### config.mk
export PLATFORM = asap7
export DESIGN_NAME = itag_sram_ctrl_flat
export DESIGN_NICKNAME = d
export VERILOG_FILES = /design/src/rtl/itag_sram_ctrl_if.sv /design/src/rtl/itag_sram_ctrl.sv /design/src/flat_wrapper.sv
export SDC_FILE = /design/constraint.sdc
export NUM_CORES = 1
export LEC_CHECK = 0
export BUFFER_PORTS_ARGS = -buffer_cell BUFx2_ASAP7_75t_R
export CORE_ASPECT_RATIO = 0.5
export CORE_MARGIN = 3
export CORE_UTILIZATION = 35
export CORNER = WC
export CTS_CLUSTER_DIAMETER = 5
export CTS_CLUSTER_SIZE = 14
export DETAILED_ROUTE_END_ITERATION = 8
export HOLD_SLACK_MARGIN = 5.0
export MAX_ROUTING_LAYER = M5
export PLACE_DENSITY_LB_ADDON = 0.15
export SLEW_MARGIN = 20
export SYNTH_ARGS = -nofsm -noshare
export SYNTH_HDL_FRONTEND = slang
export SYNTH_SLANG_ARGS = --single-unit
### constraint.sdc
# times in ps, capacitances in fF
create_clock -name clk_i -period 470 [get_ports clk_i]
set_clock_uncertainty 20 [all_clocks]
set_input_delay 47 -clock clk_i [delete_from_list [all_inputs] [get_ports clk_i]]
set_output_delay 47 -clock clk_i [all_outputs]
set_load 2 [all_outputs]
### src/rtl/itag_sram_ctrl_if.sv
// ============================================================================
// Module      : itag_sram_ctrl_if
// Description : Request/grant and tag-SRAM command bundle for itag_sram_ctrl.
//               "slave" is the controller side.
//               "master" is the requester / memory-model side.
// Revision    : 1.0 - initial release
// ============================================================================
`default_nettype none

interface itag_sram_ctrl_if #(
  parameter int N_WAY      = 4,
  parameter int TAG_WIDTH  = 20,
  parameter int ADDR_WIDTH = 8
);

  logic                  flush_i;
  logic                  lkp_req_i;
  logic [ADDR_WIDTH-1:0] lkp_addr_i;
  logic                  lkp_gnt_o;
  logic                  lkp_rvalid_o;
  logic                  rfl_req_i;
  logic [ADDR_WIDTH-1:0] rfl_addr_i;
  logic [N_WAY-1:0]      rfl_way_i;
  logic [TAG_WIDTH-1:0]  rfl_tag_i;
  logic                  rfl_gnt_o;
  logic                  busy_o;
  logic [N_WAY-1:0]      mem_req_o;
  logic                  mem_we_o;
  logic                  mem_vbit_o;
  logic                  mem_flush_o;
  logic [ADDR_WIDTH-1:0] mem_addr_o;
  logic [TAG_WIDTH-1:0]  mem_data_o;

  modport slave (
    input  flush_i, lkp_req_i, lkp_addr_i,
    input  rfl_req_i, rfl_addr_i, rfl_way_i, rfl_tag_i,
    output lkp_gnt_o, lkp_rvalid_o, rfl_gnt_o, busy_o,
    output mem_req_o, mem_we_o, mem_vbit_o, mem_flush_o, mem_addr_o, mem_data_o
  );

  modport master (
    output flush_i, lkp_req_i, lkp_addr_i,
    output rfl_req_i, rfl_addr_i, rfl_way_i, rfl_tag_i,
    input  lkp_gnt_o, lkp_rvalid_o, rfl_gnt_o, busy_o,
    input  mem_req_o, mem_we_o, mem_vbit_o, mem_flush_o, mem_addr_o, mem_data_o
  );

endinterface

`default_nettype wire

### src/rtl/itag_sram_ctrl.sv
// ============================================================================
// Module      : itag_sram_ctrl
// Description : Arbiter/sequencer for the I-cache tag SRAM port.
//               - Shares the port between lookup and refill.
//               - Flush priority is flush > refill > lookup.
//               - A set-walk invalidates every set after reset and on flush.
//               - SRAM commands are registered.
// Option      : ITAG_CTRL_STARVE_GUARD_EN
//               When defined, a lookup that has been denied MAX_STALL times
//               is granted ahead of a pending refill.
// Revision    : 1.0 - initial release
// ============================================================================
`default_nettype none

module itag_sram_ctrl #(
  parameter int N_WAY      = 4,
  parameter int TAG_WIDTH  = 20,
  parameter int ADDR_WIDTH = 8,
  parameter int DEPTH      = 256,
  parameter int MAX_STALL  = 8
) (
  input  logic             clk_i,
  input  logic             rstn_i,
  itag_sram_ctrl_if.slave  bus
);

  typedef enum logic [0:0] {
    WALK = 1'b0,
    IDLE = 1'b1
  } state_t;

  localparam logic [ADDR_WIDTH-1:0] LAST_SET = ADDR_WIDTH'(DEPTH - 1);

  state_t                state;
  logic [ADDR_WIDTH-1:0] walk_cnt;
  logic [ADDR_WIDTH-1:0] walk_addr;
  logic                  lkp_issued;
  logic                  lkp_rvalid;
  logic                  lkp_gnt;
  logic                  rfl_gnt;
  logic                  starve_force;
  logic [N_WAY-1:0]      mem_req;
  logic                  mem_we;
  logic                  mem_vbit;
  logic                  mem_flush;
  logic [ADDR_WIDTH-1:0] mem_addr;
  logic [TAG_WIDTH-1:0]  mem_data;

`ifdef ITAG_CTRL_STARVE_GUARD_EN
  localparam int STALL_W = $clog2(MAX_STALL + 1);
  localparam logic [STALL_W-1:0] STALL_MAX = STALL_W'(MAX_STALL);

  logic [STALL_W-1:0] stall_cnt;

  assign starve_force = (stall_cnt == STALL_MAX);

  // Saturating count of denied lookups; cleared by a lookup grant or walk entry
  always_ff @(posedge clk_i or negedge rstn_i) begin
    if (!rstn_i) begin
      stall_cnt <= '0;
    end else if (state != IDLE || bus.flush_i || lkp_gnt) begin
      stall_cnt <= '0;
    end else if (bus.lkp_req_i && stall_cnt != STALL_MAX) begin
      stall_cnt <= stall_cnt + 1'b1;
    end
  end
`else
  logic unused_max_stall;

  assign starve_force     = 1'b0;
  assign unused_max_stall = (MAX_STALL > 0);
`endif

  // A flush restarts the walk at set 0.
  // Set 0 is always the walk cycle that carries the clear strobe.
  assign walk_addr = bus.flush_i ? '0 : walk_cnt;

  // Combinational arbitration: grants only in IDLE and never on a flush cycle
  always_comb begin
    lkp_gnt = 1'b0;
    rfl_gnt = 1'b0;
    if (state == IDLE && !bus.flush_i) begin
      if (bus.lkp_req_i && (starve_force || !bus.rfl_req_i)) begin
        lkp_gnt = 1'b1;
      end else if (bus.rfl_req_i) begin
        rfl_gnt = 1'b1;
      end
    end
  end

  // FSM with registered SRAM commands and lookup read-valid pipeline
  always_ff @(posedge clk_i or negedge rstn_i) begin
    if (!rstn_i) begin
      state      <= WALK;
      walk_cnt   <= '0;
      lkp_issued <= 1'b0;
      lkp_rvalid <= 1'b0;
      mem_req    <= '0;
      mem_we     <= 1'b0;
      mem_vbit   <= 1'b0;
      mem_flush  <= 1'b0;
      mem_addr   <= '0;
      mem_data   <= '0;
    end else begin
      // A lookup already issued to the SRAM returns its data even across a flush
      lkp_rvalid <= lkp_issued;
      case (state)
        WALK: begin
          mem_req    <= {N_WAY{1'b1}};
          mem_we     <= 1'b1;
          mem_vbit   <= 1'b0;
          mem_flush  <= (walk_addr == '0);
          mem_addr   <= walk_addr;
          mem_data   <= '0;
          lkp_issued <= 1'b0;
          if (walk_addr == LAST_SET) begin
            state    <= IDLE;
            walk_cnt <= '0;
          end else begin
            walk_cnt <= walk_addr + 1'b1;
          end
        end
        default: begin
          mem_req    <= '0;
          mem_we     <= 1'b0;
          mem_vbit   <= 1'b0;
          mem_flush  <= 1'b0;
          lkp_issued <= lkp_gnt;
          if (bus.flush_i) begin
            state    <= WALK;
            walk_cnt <= '0;
          end else if (rfl_gnt) begin
            mem_req  <= bus.rfl_way_i;
            mem_we   <= 1'b1;
            mem_vbit <= 1'b1;
            mem_addr <= bus.rfl_addr_i;
            mem_data <= bus.rfl_tag_i;
          end else if (lkp_gnt) begin
            mem_req  <= {N_WAY{1'b1}};
            mem_addr <= bus.lkp_addr_i;
          end
        end
      endcase
    end
  end

  assign bus.lkp_gnt_o    = lkp_gnt;
  assign bus.rfl_gnt_o    = rfl_gnt;
  assign bus.lkp_rvalid_o = lkp_rvalid;
  assign bus.busy_o       = (state == WALK);
  assign bus.mem_req_o    = mem_req;
  assign bus.mem_we_o     = mem_we;
  assign bus.mem_vbit_o   = mem_vbit;
  assign bus.mem_flush_o  = mem_flush;
  assign bus.mem_addr_o   = mem_addr;
  assign bus.mem_data_o   = mem_data;

endmodule

`default_nettype wire
### src/flat_wrapper.sv
// flat-port wrapper written by rule: the top's interface ports become plain ports
module itag_sram_ctrl_flat 
#(
  parameter int N_WAY      = 4,
  parameter int TAG_WIDTH  = 20,
  parameter int ADDR_WIDTH = 8,
  parameter int DEPTH      = 256,
  parameter int MAX_STALL  = 8
)
  (clk_i, rstn_i, bus_flush_i, bus_lkp_req_i, bus_lkp_addr_i, bus_rfl_req_i, bus_rfl_addr_i, bus_rfl_way_i, bus_rfl_tag_i, bus_lkp_gnt_o, bus_lkp_rvalid_o, bus_rfl_gnt_o, bus_busy_o, bus_mem_req_o, bus_mem_we_o, bus_mem_vbit_o, bus_mem_flush_o, bus_mem_addr_o, bus_mem_data_o);
  itag_sram_ctrl_if #(.N_WAY(N_WAY), .TAG_WIDTH(TAG_WIDTH), .ADDR_WIDTH(ADDR_WIDTH)) bus_i ();
  input  logic clk_i;
  input  logic rstn_i;
  input wire logic [$bits(bus_i.flush_i)-1:0] bus_flush_i;
  input wire logic [$bits(bus_i.lkp_req_i)-1:0] bus_lkp_req_i;
  input wire logic [$bits(bus_i.lkp_addr_i)-1:0] bus_lkp_addr_i;
  input wire logic [$bits(bus_i.rfl_req_i)-1:0] bus_rfl_req_i;
  input wire logic [$bits(bus_i.rfl_addr_i)-1:0] bus_rfl_addr_i;
  input wire logic [$bits(bus_i.rfl_way_i)-1:0] bus_rfl_way_i;
  input wire logic [$bits(bus_i.rfl_tag_i)-1:0] bus_rfl_tag_i;
  output wire logic [$bits(bus_i.lkp_gnt_o)-1:0] bus_lkp_gnt_o;
  output wire logic [$bits(bus_i.lkp_rvalid_o)-1:0] bus_lkp_rvalid_o;
  output wire logic [$bits(bus_i.rfl_gnt_o)-1:0] bus_rfl_gnt_o;
  output wire logic [$bits(bus_i.busy_o)-1:0] bus_busy_o;
  output wire logic [$bits(bus_i.mem_req_o)-1:0] bus_mem_req_o;
  output wire logic [$bits(bus_i.mem_we_o)-1:0] bus_mem_we_o;
  output wire logic [$bits(bus_i.mem_vbit_o)-1:0] bus_mem_vbit_o;
  output wire logic [$bits(bus_i.mem_flush_o)-1:0] bus_mem_flush_o;
  output wire logic [$bits(bus_i.mem_addr_o)-1:0] bus_mem_addr_o;
  output wire logic [$bits(bus_i.mem_data_o)-1:0] bus_mem_data_o;
  assign bus_i.flush_i = bus_flush_i;
  assign bus_i.lkp_req_i = bus_lkp_req_i;
  assign bus_i.lkp_addr_i = bus_lkp_addr_i;
  assign bus_i.rfl_req_i = bus_rfl_req_i;
  assign bus_i.rfl_addr_i = bus_rfl_addr_i;
  assign bus_i.rfl_way_i = bus_rfl_way_i;
  assign bus_i.rfl_tag_i = bus_rfl_tag_i;
  assign bus_lkp_gnt_o = bus_i.lkp_gnt_o;
  assign bus_lkp_rvalid_o = bus_i.lkp_rvalid_o;
  assign bus_rfl_gnt_o = bus_i.rfl_gnt_o;
  assign bus_busy_o = bus_i.busy_o;
  assign bus_mem_req_o = bus_i.mem_req_o;
  assign bus_mem_we_o = bus_i.mem_we_o;
  assign bus_mem_vbit_o = bus_i.mem_vbit_o;
  assign bus_mem_flush_o = bus_i.mem_flush_o;
  assign bus_mem_addr_o = bus_i.mem_addr_o;
  assign bus_mem_data_o = bus_i.mem_data_o;
  itag_sram_ctrl #(.N_WAY(N_WAY), .TAG_WIDTH(TAG_WIDTH), .ADDR_WIDTH(ADDR_WIDTH), .DEPTH(DEPTH), .MAX_STALL(MAX_STALL)) u_core (.clk_i(clk_i), .rstn_i(rstn_i), .bus(bus_i));
endmodule
==> impl_results.md, run 1 <==
- Die Height: 12.9 um
- Synth Instances: 234
- WP data required: 403 ps
- CTS Buf Count: 5
- Slowest-stage cell, CP: DFFASRHQNx1
- Post-Syn Area: 32.9 um^2
- Leakage Power: 553 nW
- Fmax: 2220 MHz
- Power Total: 141 uW
- CTS root buf: BUFx4
- Power per Cell Area: 2910 nW/um^2
- Post-synthesis cell type count: 25
- Register area share after synthesis: 53.0%
- CTS Buffer Depth: 2
- Die ar.: 253 um^2
- Synth Register Bits: 46
- Synth warn: 1
- Logic pwr share: 18.3%
- Core area: 88.5 um^2
- Number of top-level pins: 84
- Largest net degree at the start of global routing: 31
- DP Cell Count: 404
- Nets: 481
- Area Overhead vs Synth: 46.7%
- Mean post-synth cell area: 0.141 um^2
- First-pass iteration count of the detailed router: 2
- Via Count: 2844
- Diode count: 0
- Crit path DAT: 384 ps
- Number of global-route vias before repair: 2803
- Port Buffers: 83
- Status: completed
- Grt ovf: 0
- DRC: 0
- Initial DRC count: 46
- Detailed Route WL: 964 um
- Max H-tree Level: 2
- Peak VDD IR: 0.00108 V
- All-Layer GR Usage: 5.94%
- Relative slew slack: 33.9%
- Worst setup path class: flop to output pin
- Internal cell power: 98.8 uW
- Fin crit period: 451 ps
- Initial Util: 37.2%
- Worst-path clk slew: 36 ps
- Design Area, Final: 48.3 um^2
- Post-route setup TNS: 0 ps
- Final Hold Vio Count: 0
- HP Class: input port to flop
- Final estimated routing congestion in global placement: 0.560
- Antenna Nets Post-Route: 0
- Hold slack: 11.9 ps
- CP Capture Type: output pin
- Slew Limit Fails: 0
- Flop pwr share: 40.6%
- CP bufs+invs: 4
- Fillers: 509
- Via-to-Cell Ratio: 5.86
- CP dominant cell by count: BUFx2
- Skew-Pair Late Insertion Delay: 83 ps
- Layout cell share with drive strength beyond 1: 43.7%
- Worst Max-Slew Pin Slew: 211 ps
- Max-cap violation count: 0
- Final cell count without fillers: 485
- Crit path max fanout: 26
- Drt wl/cell: 1.99 um
- Clk sinks: 46
- Final worst-path cycle share: 95.9%
- Sw Pwr: 41.2 uW
- Rows: 24
- Worst setup SP type: flop
- Die width: 19.7 um
- # setup viols final: 0
- Sw Share: 29.3%
- Worst-path cell chain: BUFx2, OR3x1, INVx1, BUFx6f, BUFx2
- RSZ-0062 raised after global routing: false
- First-pass GRT wire length: 1470 um
- Delay-heaviest family, CP: buffers and inverters
- CTS tree: built
- Placement Cell Area: 41.9 um^2
- Slowest cell delay on critical path: 100 ps
- Clock share of power: 41.1%
- Hpwl dp: 726 um
==> cell families after synthesis <==
logic type	Yosys count	share of synthesized area [%]
buf+inv	64	10.1
other cells	1	0.133
compound gates	60	18.7
simple gates	59	16.1
flops	46	53.0
xor+xnor	4	1.99
==> registers in the layout, summed over array words and instances, names as in the netlist <==
register and count:
u_core.bus.mem_data_o 20, u_core.bus.mem_addr_o 8, u_core.walk_cnt 8, u_core.bus.mem_req_o 4, u_core.bus.lkp_rvalid_o 1, u_core.bus.mem_flush_o 1, u_core.bus.mem_vbit_o 1, u_core.bus.mem_we_o 1
u_core.lkp_issued 1, u_core.state 1
==> through the flow <==
step | setup WS, ps | utilization (%)
floorplan | 49.9 | -
global placement | 58.3 | 47.3
detailed placement | 49.6 | 47.3
CTS | 2.31 | 54.5
global route | 1.70 | 54.5
finish | 19.3 | 54.5
==> worst paths after layout <==
| path | start | endpoint | slack [ps] | depth (start not counted) |
|---|---|---|---|---|
| worst max-delay path | u_core.state | bus_rfl_gnt_o | 19 | 5 |
| worst min-delay path | bus_flush_i | u_core.state | 12 | 3 |
| worst max register to register | u_core.state | u_core.bus.mem_addr_o[1] | 20 | 7 |
| worst min register to register | u_core.lkp_issued | u_core.bus.lkp_rvalid_o | 46 | 1 |
| max in group asynchronous | rstn_i | u_core.bus.mem_req_o[0] | 318 | 4 |
| min in group asynchronous | rstn_i | u_core.bus.mem_addr_o[5] | 21 | 4 |
==> cells in the mapped netlist <==
master	instances	share of area (%)
INVx1	49	6.5
DFFASRHQNx1	46	53
AO21x1	32	8.5
AND3x1	29	7.7
BUFx2	13	2.9
NOR2x1	11	2.9
AOI21x1	7	2.5
OA21x2	7	2.2
AND2x2	6	1.6
AOI22x1	6	2.7
OAI21x1	6	2.1
OR3x1	5	1.3
OR4x1	4	1.2
XOR2x2	2	0.97
AND4x1	1	0.31
AND5x1	1	0.35
AO22x1	1	0.40
BUFx3	1	0.27
BUFx6f	1	0.44
NAND2x1	1	0.27
OA211x2	1	0.35
OR5x1	1	0.35
TIEHIx1	1	0.13
XNOR2x1	1	0.53
XNOR2x2	1	0.49
==> cell usage in the layout (no fill, tap or decap), drive strengths merged <==
cell type    n
INV         49
OA211        1
DFFASRHQN   46
OA21         7
AO22         1
AOI21        7
AND5         1
AND4         1
AND3        29
XNOR2        2
NAND2        1
XOR2         2
OAI21        6
AO21        32
OR3          5
OR4          4
AND2         6
OR5          1
AOI22        6
BUF        173
NOR2        11
TIEHI       46
==> cell type report <==
class	count	area, um^2	share of cell area, %
clock buffers	8	0.962	1.99
inverters	49	2.16	4.47
multi-input cells	123	12.1	25.1
flip-flops and latches	46	17.4	36.1
well taps	48	1.40	2.90
tie cells	46	2.01	4.17
repair buffers	165	12.2	25.3
==> worst register-to-register path, stage delays in order, from the launching register on <==
cell and delay [ps]:
DFFASRHQNx1 100, BUFx2 48, INVx2 35, BUFx5 68, OA21x2 68, AOI21x1 26
AOI22x1 26, BUFx2 36
==> layer usage <==
metal	part of all wire (%)	vias to the layer above	global-route usage [%]	wire length [um]
M1	-	1111	-	-
M2	34	1523	8.32	325
M3	47	146	9.32	455
M4	8.9	64	1.93	86
M5	10	0	2.79	97
M6	0	0	-	0
M7	0	-	-	0
==> power by group through the flow <==
stage,combinational [mW],sequential [mW],clock (mW)
after floorplan,0.00921,0.0588,0
after global placement,0.0179,0.0588,0
after detailed placement,0.0179,0.0589,0
after CTS,0.0256,0.0571,0.0590
after global routing,0.0271,0.0571,0.0612
final,0.0257,0.0571,0.0578
==> timing repair <==
item,in CTS,in global routing
hold buffers,72,0
resized for setup,1,2
endpoints found under the hold margin,63,0
setup endpoints to repair,1,1
cloned,0,0
setup buffers,1,0
Power figures use the tool's default switching activity.
==> inputs of run 2 (changes only) <==
clock period = 500 ps   (was 470 ps; I/O delays follow)
==> run 2 against run 1 <==
Compared with the run above:
- clock power decreased by 20%
- power fell by 12%
- die area unchanged
- hold slack got worse by 7.2 ps
- highest routed layer unchanged
- via count grew 1.4%
- design area decreased by 1.0%
- critical path type unchanged
- sequential power fell by 5.8%
- final cell count down 0.41%
- setup slack better by 10 ps
- critical path depth decreased by 1
- largest cell class unchanged
==> impl_results.md, run 2 (synthesis results as in run 1) <==
- Fmax: 2120 MHz
- # setup viols final: 0 (unchanged)
- Final estimated routing congestion in global placement: 0.537 (-4.1%)
- Final Hold Vio Count: 0 (unchanged)
- Initial Util: 37.2% (unchanged)
- Final cell count without fillers: 483 (-0.41%)
- Via-to-Cell Ratio: 5.97 (+1.8%)
- First-pass iteration count of the detailed router: 2 (unchanged)
- Final worst-path cycle share: 94.1%
- M4 WL: 93 um (+8.1%)
- Grt ovf: 0 (unchanged)
- Number of top-level pins: 84 (unchanged)
- Skew-Pair Late Insertion Delay: 86 ps (+3 ps)
- Worst setup path class: flop to output pin
- Diode count: 0 (unchanged)
- Hpwl dp: 728 um (+0.23%)
- Number of global-route vias before repair: 2824 (+0.75%)
- Power per Cell Area: 2590 nW/um^2 (-11%)
- Port Buffers: 83 (unchanged)
- Worst-path clk slew: 45 ps (+9 ps)
- Post-cts resize count: 0 (-1)
- Layout cell share with drive strength beyond 1: 43.4% (-0.26 points)
- CTS root buf: BUFx4
- CTS Buf Count: 5 (unchanged)
- Max H-tree Level: 2 (unchanged)
- Worst Max-Slew Pin Slew: 149 ps (-62.6 ps)
- Largest register FFs: 20 (unchanged)
- R2R setup slack: 58 ps (+38 ps)
- All-Layer GR Usage: 6.00% (+0.060 points)
- HP Class: input port to async pin
- Rows: 24 (unchanged)
- Finished Core Util: 54.0% (-0.56 points)
- First-pass GRT wire length: 1490 um (+2.0%)
- Clk sinks: 46 (unchanged)
- CTS tree: built
- M2 Routed Length: 323 um (-0.62%)
- Die ar.: 253 um^2 (unchanged)
- CP Capture Type: output pin
- DP Cell Count: 403 (-0.25%)
- Detailed Route WL: 958 um (-0.62%)
- Slew Limit Fails: 0 (unchanged)
- Largest net degree at the start of global routing: 27 (-13%)
- Area Overhead vs Synth: 45.1%
- Status: completed
- CTS Buffer Depth: 2 (unchanged)
- Via Count: 2884 (+1.4%)
- Crit path DAT: 401 ps (+17 ps)
- Sequential cell area: 17.4 um^2 (unchanged)
- Post-CTS setup buffers: 0 (-1)
- Relative slew slack: 53.5% (+20 points)
- Crit path max fanout: 26 (unchanged)
- Multi-input logic area: 12.1 um^2 (unchanged)
- Worst setup SP type: flop
- Design Area, Final: 47.8 um^2 (-1.0%)
- Core area: 88.5 um^2 (unchanged)
- Setup WS post-layout: 29.4 ps (+10.1 ps)
- Fin crit period: 471 ps
- Nets: 479 (-0.42%)
- Dpl ws: 92.6 ps (+43.0 ps)
- M3 wire length: 460 um (+1.1%)
- WP data required: 430 ps (+27 ps)
- Initial DRC count: 76 (+65%)
- Commonest non-fill, non-tap cell in the layout: BUFx2
- Die width: 19.7 um (unchanged)
- Max-cap violation count: 0 (unchanged)
- Antenna Nets Post-Route: 0 (unchanged)
- Post-route setup TNS: 0 ps (unchanged)
- Die Height: 12.9 um (unchanged)
- Hold Buf Count CTS: 72 (unchanged)
- DRC: 0 (unchanged)
- RSZ-0062 raised after global routing: false
- Peak VDD IR: 0.00102 V (-6.0%)
- Most frequent cells in the layout: BUFx2, INVx1, DFFASRHQNx1, TIEHIx1, AO21x1
- Leakage Power: 539 nW (-2.6%)
- Drt wl/cell: 1.98 um (-0.21%)
- Placement Cell Area: 41.8 um^2 (-0.35%)
- Fillers: 483 (-5.1%)
## run 2: cell type report
class	count	share of cell area, %
Sequential cell	46	36.5
Multi-Input combinational cell	123	25.3
Timing Repair Buffer	163	24.9
Inverter	49	4.52
Tie cell	46	4.21
Tap cell	48	2.93
Clock buffer	6	1.22
Clock inverter	2	0.336
## run 2: path summary, 6_finish.rpt
check	from	end	cells past startpoint
setup / recovery	u_core.state	bus_rfl_gnt_o	4
hold / removal	rstn_i	u_core.bus.mem_data_o[9]	3
setup reg to reg	u_core.state	u_core.bus.mem_addr_o[3]	6
hold reg to reg	u_core.lkp_issued	u_core.bus.lkp_rvalid_o	1
max in group asynchronous	rstn_i	u_core.bus.mem_addr_o[5]	4
min in group clk_i	bus_flush_i	u_core.state	3
## run 2: report_power, final
part	total, mW	switching (mW)	internal, mW
Combinational	0.0237	0.0105	0.0128
Clock	0.0461	0.0289	0.0172
Sequential	0.0538	0.00126	0.0524
## run 2: worst max-delay path: stages (launching register included)
cell,delay (ps)
DFFASRHQNx1,125
OR3x1,60
INVx1,15
BUFx3,61
BUFx2,54
## run 2: metal layers
metal | part of all wire [%] | vias to the layer above | track usage, %
M5 | 8.5 | 0 | 2.31
M7 | 0 | - | -
M4 | 9.7 | 64 | 2.03
M3 | 48 | 168 | 9.36
M1 | - | 1106 | -
M2 | 34 | 1546 | 8.80
M6 | 0 | 0 | -
## run 2: per-stage QoR
stage                     hold WS, ps  power (mW)
final                            4.70       0.124
after global routing             6.02       0.129
after CTS                        5.83       0.125
after detailed placement         49.2      0.0721
after global placement           48.5      0.0719
after floorplan                  1.75      0.0639
==> inputs of run 3 (changes only) <==
==> constraint.sdc (replaced) <==
# times in ps, capacitances in fF
create_clock -name clk_i -period 500 [get_ports clk_i]
set_clock_uncertainty 20 [all_clocks]
set_input_delay 25 -clock clk_i [delete_from_list [all_inputs] [get_ports clk_i]]
set_output_delay 25 -clock clk_i [all_outputs]
set_load 2 [all_outputs]
==> run 3 against run 2 <==
Compared with the run above:
- clock power grew 20%
- final cell count is 9.1% higher
- register-to-register slack lost 27 ps
- critical path depth increased by 2
- sequential share of layout area fell by 2.6 points
- sequential power is essentially flat
- hold slack improved by 3.7 ps
- setup slack better by 2.3 ps
- largest power group is now clock
- highest routed layer unchanged
==> impl_results.md, run 3 (synthesis results as in run 1) <==
- RSZ-0062 raised after global routing: false
- Worst setup SP type: flop
- Reg2reg end: u_core.bus.mem_addr_o[2]
- Worst Max-Slew Pin Slew: 145 ps (-3.70 ps)
- WP data required: 538 ps (+108 ps)
- Leakage Power: 628 nW (+17%)
- Crit path DAT: 507 ps (+106 ps)
- Crit path max fanout: 16 (-38%)
- Most frequent cells in the layout: BUFx2, INVx1, DFFASRHQNx1, TIEHIx1, AO21x1
- Delay-heaviest family, CP: compound AO/OA/AOI/OAI gates
- Max H-tree Level: 2 (unchanged)
- Port Buffers: 83 (unchanged)
- First-pass GRT wire length: 1500 um (about the same)
- Die Height: 12.9 um (unchanged)
- Initial DRC count: 47 (-38%)
- Slowest cell delay on critical path: 120 ps (-5 ps)
- Via-to-Cell Ratio: 5.73 (-4.1%)
- Drt wl/cell: 1.83 um (-7.5%)
- Grt ovf: 0 (unchanged)
- Power per Cell Area: 2610 nW/um^2 (+1.0%)
- M3 wire length: 473 um (+2.8%)
- CTS tree: built
- Design Area, Final: 51.5 um^2 (+7.8%)
- Placement Cell Area: 41.7 um^2 (about the same)
- Hpwl dp: 715 um (-1.7%)
- Slew Limit Fails: 0 (unchanged)
- Layout cell share with drive strength beyond 1: 48.9% (+5.4 points)
- Diode count: 0 (unchanged)
- Hold path depth: 3
- M4 WL: 97 um (+4.3%)
- R2R setup slack: 32 ps (-27 ps)
- Internal cell power: 93.4 uW (+13%)
- CTS Buf Count: 5 (unchanged)
- Sw Pwr: 40.6 uW (-0.18%)
- Largest register FFs: 20 (unchanged)
- Number of top-level pins: 84 (unchanged)
- Min-delay src: bus_flush_i
- Die ar.: 253 um^2 (unchanged)
- Antenna Nets Post-Route: 0 (unchanged)
- Flop pwr share: 40.0% (-3.5 points)
- Post-CTS setup buffers: 0 (unchanged)
- Clk sinks: 46 (unchanged)
- Crit. path cell count: 6 (+2)
- Hold Path End: u_core.bus.mem_flush_o
- Peak VDD IR: 0.00108 V (+6.3%)
- Sw Share: 30.2% (-2.7 points)
- HP Class: input port to flop
- Initial Util: 37.2% (unchanged)
- Final Hold Vio Count: 0 (unchanged)
- Rows: 24 (unchanged)
- Relative slew slack: 54.6% (+1.2 points)
- Status: completed
- Core area: 88.5 um^2 (unchanged)
- DRC: 0 (unchanged)
- Commonest non-fill, non-tap cell in the layout: BUFx2
- Worst setup path class: flop to flop
- CTS Buffer Depth: 2 (unchanged)
- Final estimated routing congestion in global placement: 0.574 (+6.9%)
- Fin crit period: 468 ps (-2.34 ps)
- Slowest-stage cell, CP: DFFASRHQNx1
- Nets: 523 (+9.2%)
- All-Layer GR Usage: 6.03% (+0.028 points)
- Worst R2R Path Depth: 6 (unchanged)
- CP Capture Type: flop
- Detailed Route WL: 967 um (+0.94%)
- First-pass iteration count of the detailed router: 4 (+2)
- Max-cap violation count: 0 (unchanged)
- Worst-path clk slew: 38 ps (-7 ps)
- CTS root buf: BUFx4
- Largest net degree at the start of global routing: 35 (+30%)
- Final worst-path cycle share: 93.7% (-0.47 points)
- Die width: 19.7 um (unchanged)
- Fmax: 2140 MHz (+0.50%)
- Worst-path cell chain: INVx2, OA21x2, AOI21x1, BUFx2, AOI22x1, BUFx2
- Area Overhead vs Synth: 56.4%
- M2 Routed Length: 319 um (-1.2%)
- Post-route setup TNS: 0 ps (unchanged)
- Clock share of power: 41.0% (+3.7 points)
- Number of global-route vias before repair: 2863 (+1.4%)
- Skew-Pair Late Insertion Delay: 84 ps (-2 ps)
- Via Count: 3018 (+4.6%)
- Logic pwr share: 19.0% (-0.2 points)
- CP bufs+invs: 3 (unchanged)
- CP dominant cell by count: BUFx2
- # setup viols final: 0 (unchanged)
- Origin of the critical flop-to-flop path: u_core.state
-- run 3: cell types whose count changed in the layout (fill, tap and decap cells not counted) --
cell	previous run	this run
BUFx10	0	2
BUFx2	162	204
BUFx3	2	0
BUFx6f	0	2
BUFx8	0	1
INVx1	48	47
INVx2	1	2
INVx3	1	0
-- run 3: per-layer routing --
| layer | share of wire (%) | vias up | GRT usage (%) |
|---|---|---|---|
| M1 | - | 1195 | - |
| M2 | 33 | 1559 | 8.66 |
| M3 | 49 | 201 | 9.46 |
| M4 | 10 | 63 | 2.00 |
| M5 | 8.0 | 0 | 2.52 |
| M6 | 0 | 0 | - |
| M7 | 0 | - | - |
-- run 3: final cells by class --
type | instances | area, um^2
clock buffer | 7 | 0.889
timing repair buffer | 207 | 15.4
tie | 46 | 2.01
inverter | 49 | 2.17
clock inverter | 1 | 0.0875
multi-input combinational | 123 | 12.1
sequential | 46 | 17.4
fill | 481 | 37.1
tap | 48 | 1.40
-- run 3: worst reg2reg max path, delay by kind of cell, from the launching register on --
kind | cells | stage delay (ps)
compound gates | 3 | 164
buf+inv | 3 | 140
flops | 1 | 120
-- run 3: per-stage QoR --
stage	total power, mW	util [%]	setup WS, ps	hold WS [ps]	instances
6_report	0.135	58.1	31.7	8.35	527
5_1_grt	0.140	58.1	16.2	6.88	527
4_1_cts	0.134	56.7	9.11	-32.0	512
3_5_place_dp	0.0720	47.2	90.1	42.0	402
3_3_place_gp	0.0719	47.2	95.5	41.4	402
2_1_floorplan	0.0639	-	79.9	-23.2	279
-- run 3: power by group through the flow --
stage                     clock, mW  sequential (mW)  combinational [mW]
after floorplan                   0           0.0553             0.00867
after global placement            0           0.0555              0.0164
after detailed placement          0           0.0555              0.0165
after CTS                    0.0560           0.0538              0.0238
after global routing         0.0593           0.0538              0.0271
final                        0.0552           0.0538              0.0256
-- run 3: repair_timing --
| action | 4_1_cts | 5_1_grt |
|---|---|---|
| setup endpoints to repair | 0 | 1 |
| resized for setup | 0 | 1 |
| hold buffers | 102 | 13 |
| hold endpoints to repair | 70 | 9 |
-- run 3: worst max-delay path by stage --
stage                          endpoint  slack [ps]    startpoint
6_report       u_core.bus.mem_addr_o[2]          32  u_core.state
5_1_grt        u_core.bus.mem_addr_o[3]          16  u_core.state
4_1_cts                   bus_rfl_gnt_o           9  u_core.state
3_5_place_dp   u_core.bus.mem_addr_o[6]          90  u_core.state
3_3_place_gp   u_core.bus.mem_addr_o[6]          96  u_core.state
2_1_floorplan  u_core.bus.mem_addr_o[3]          80  u_core.state
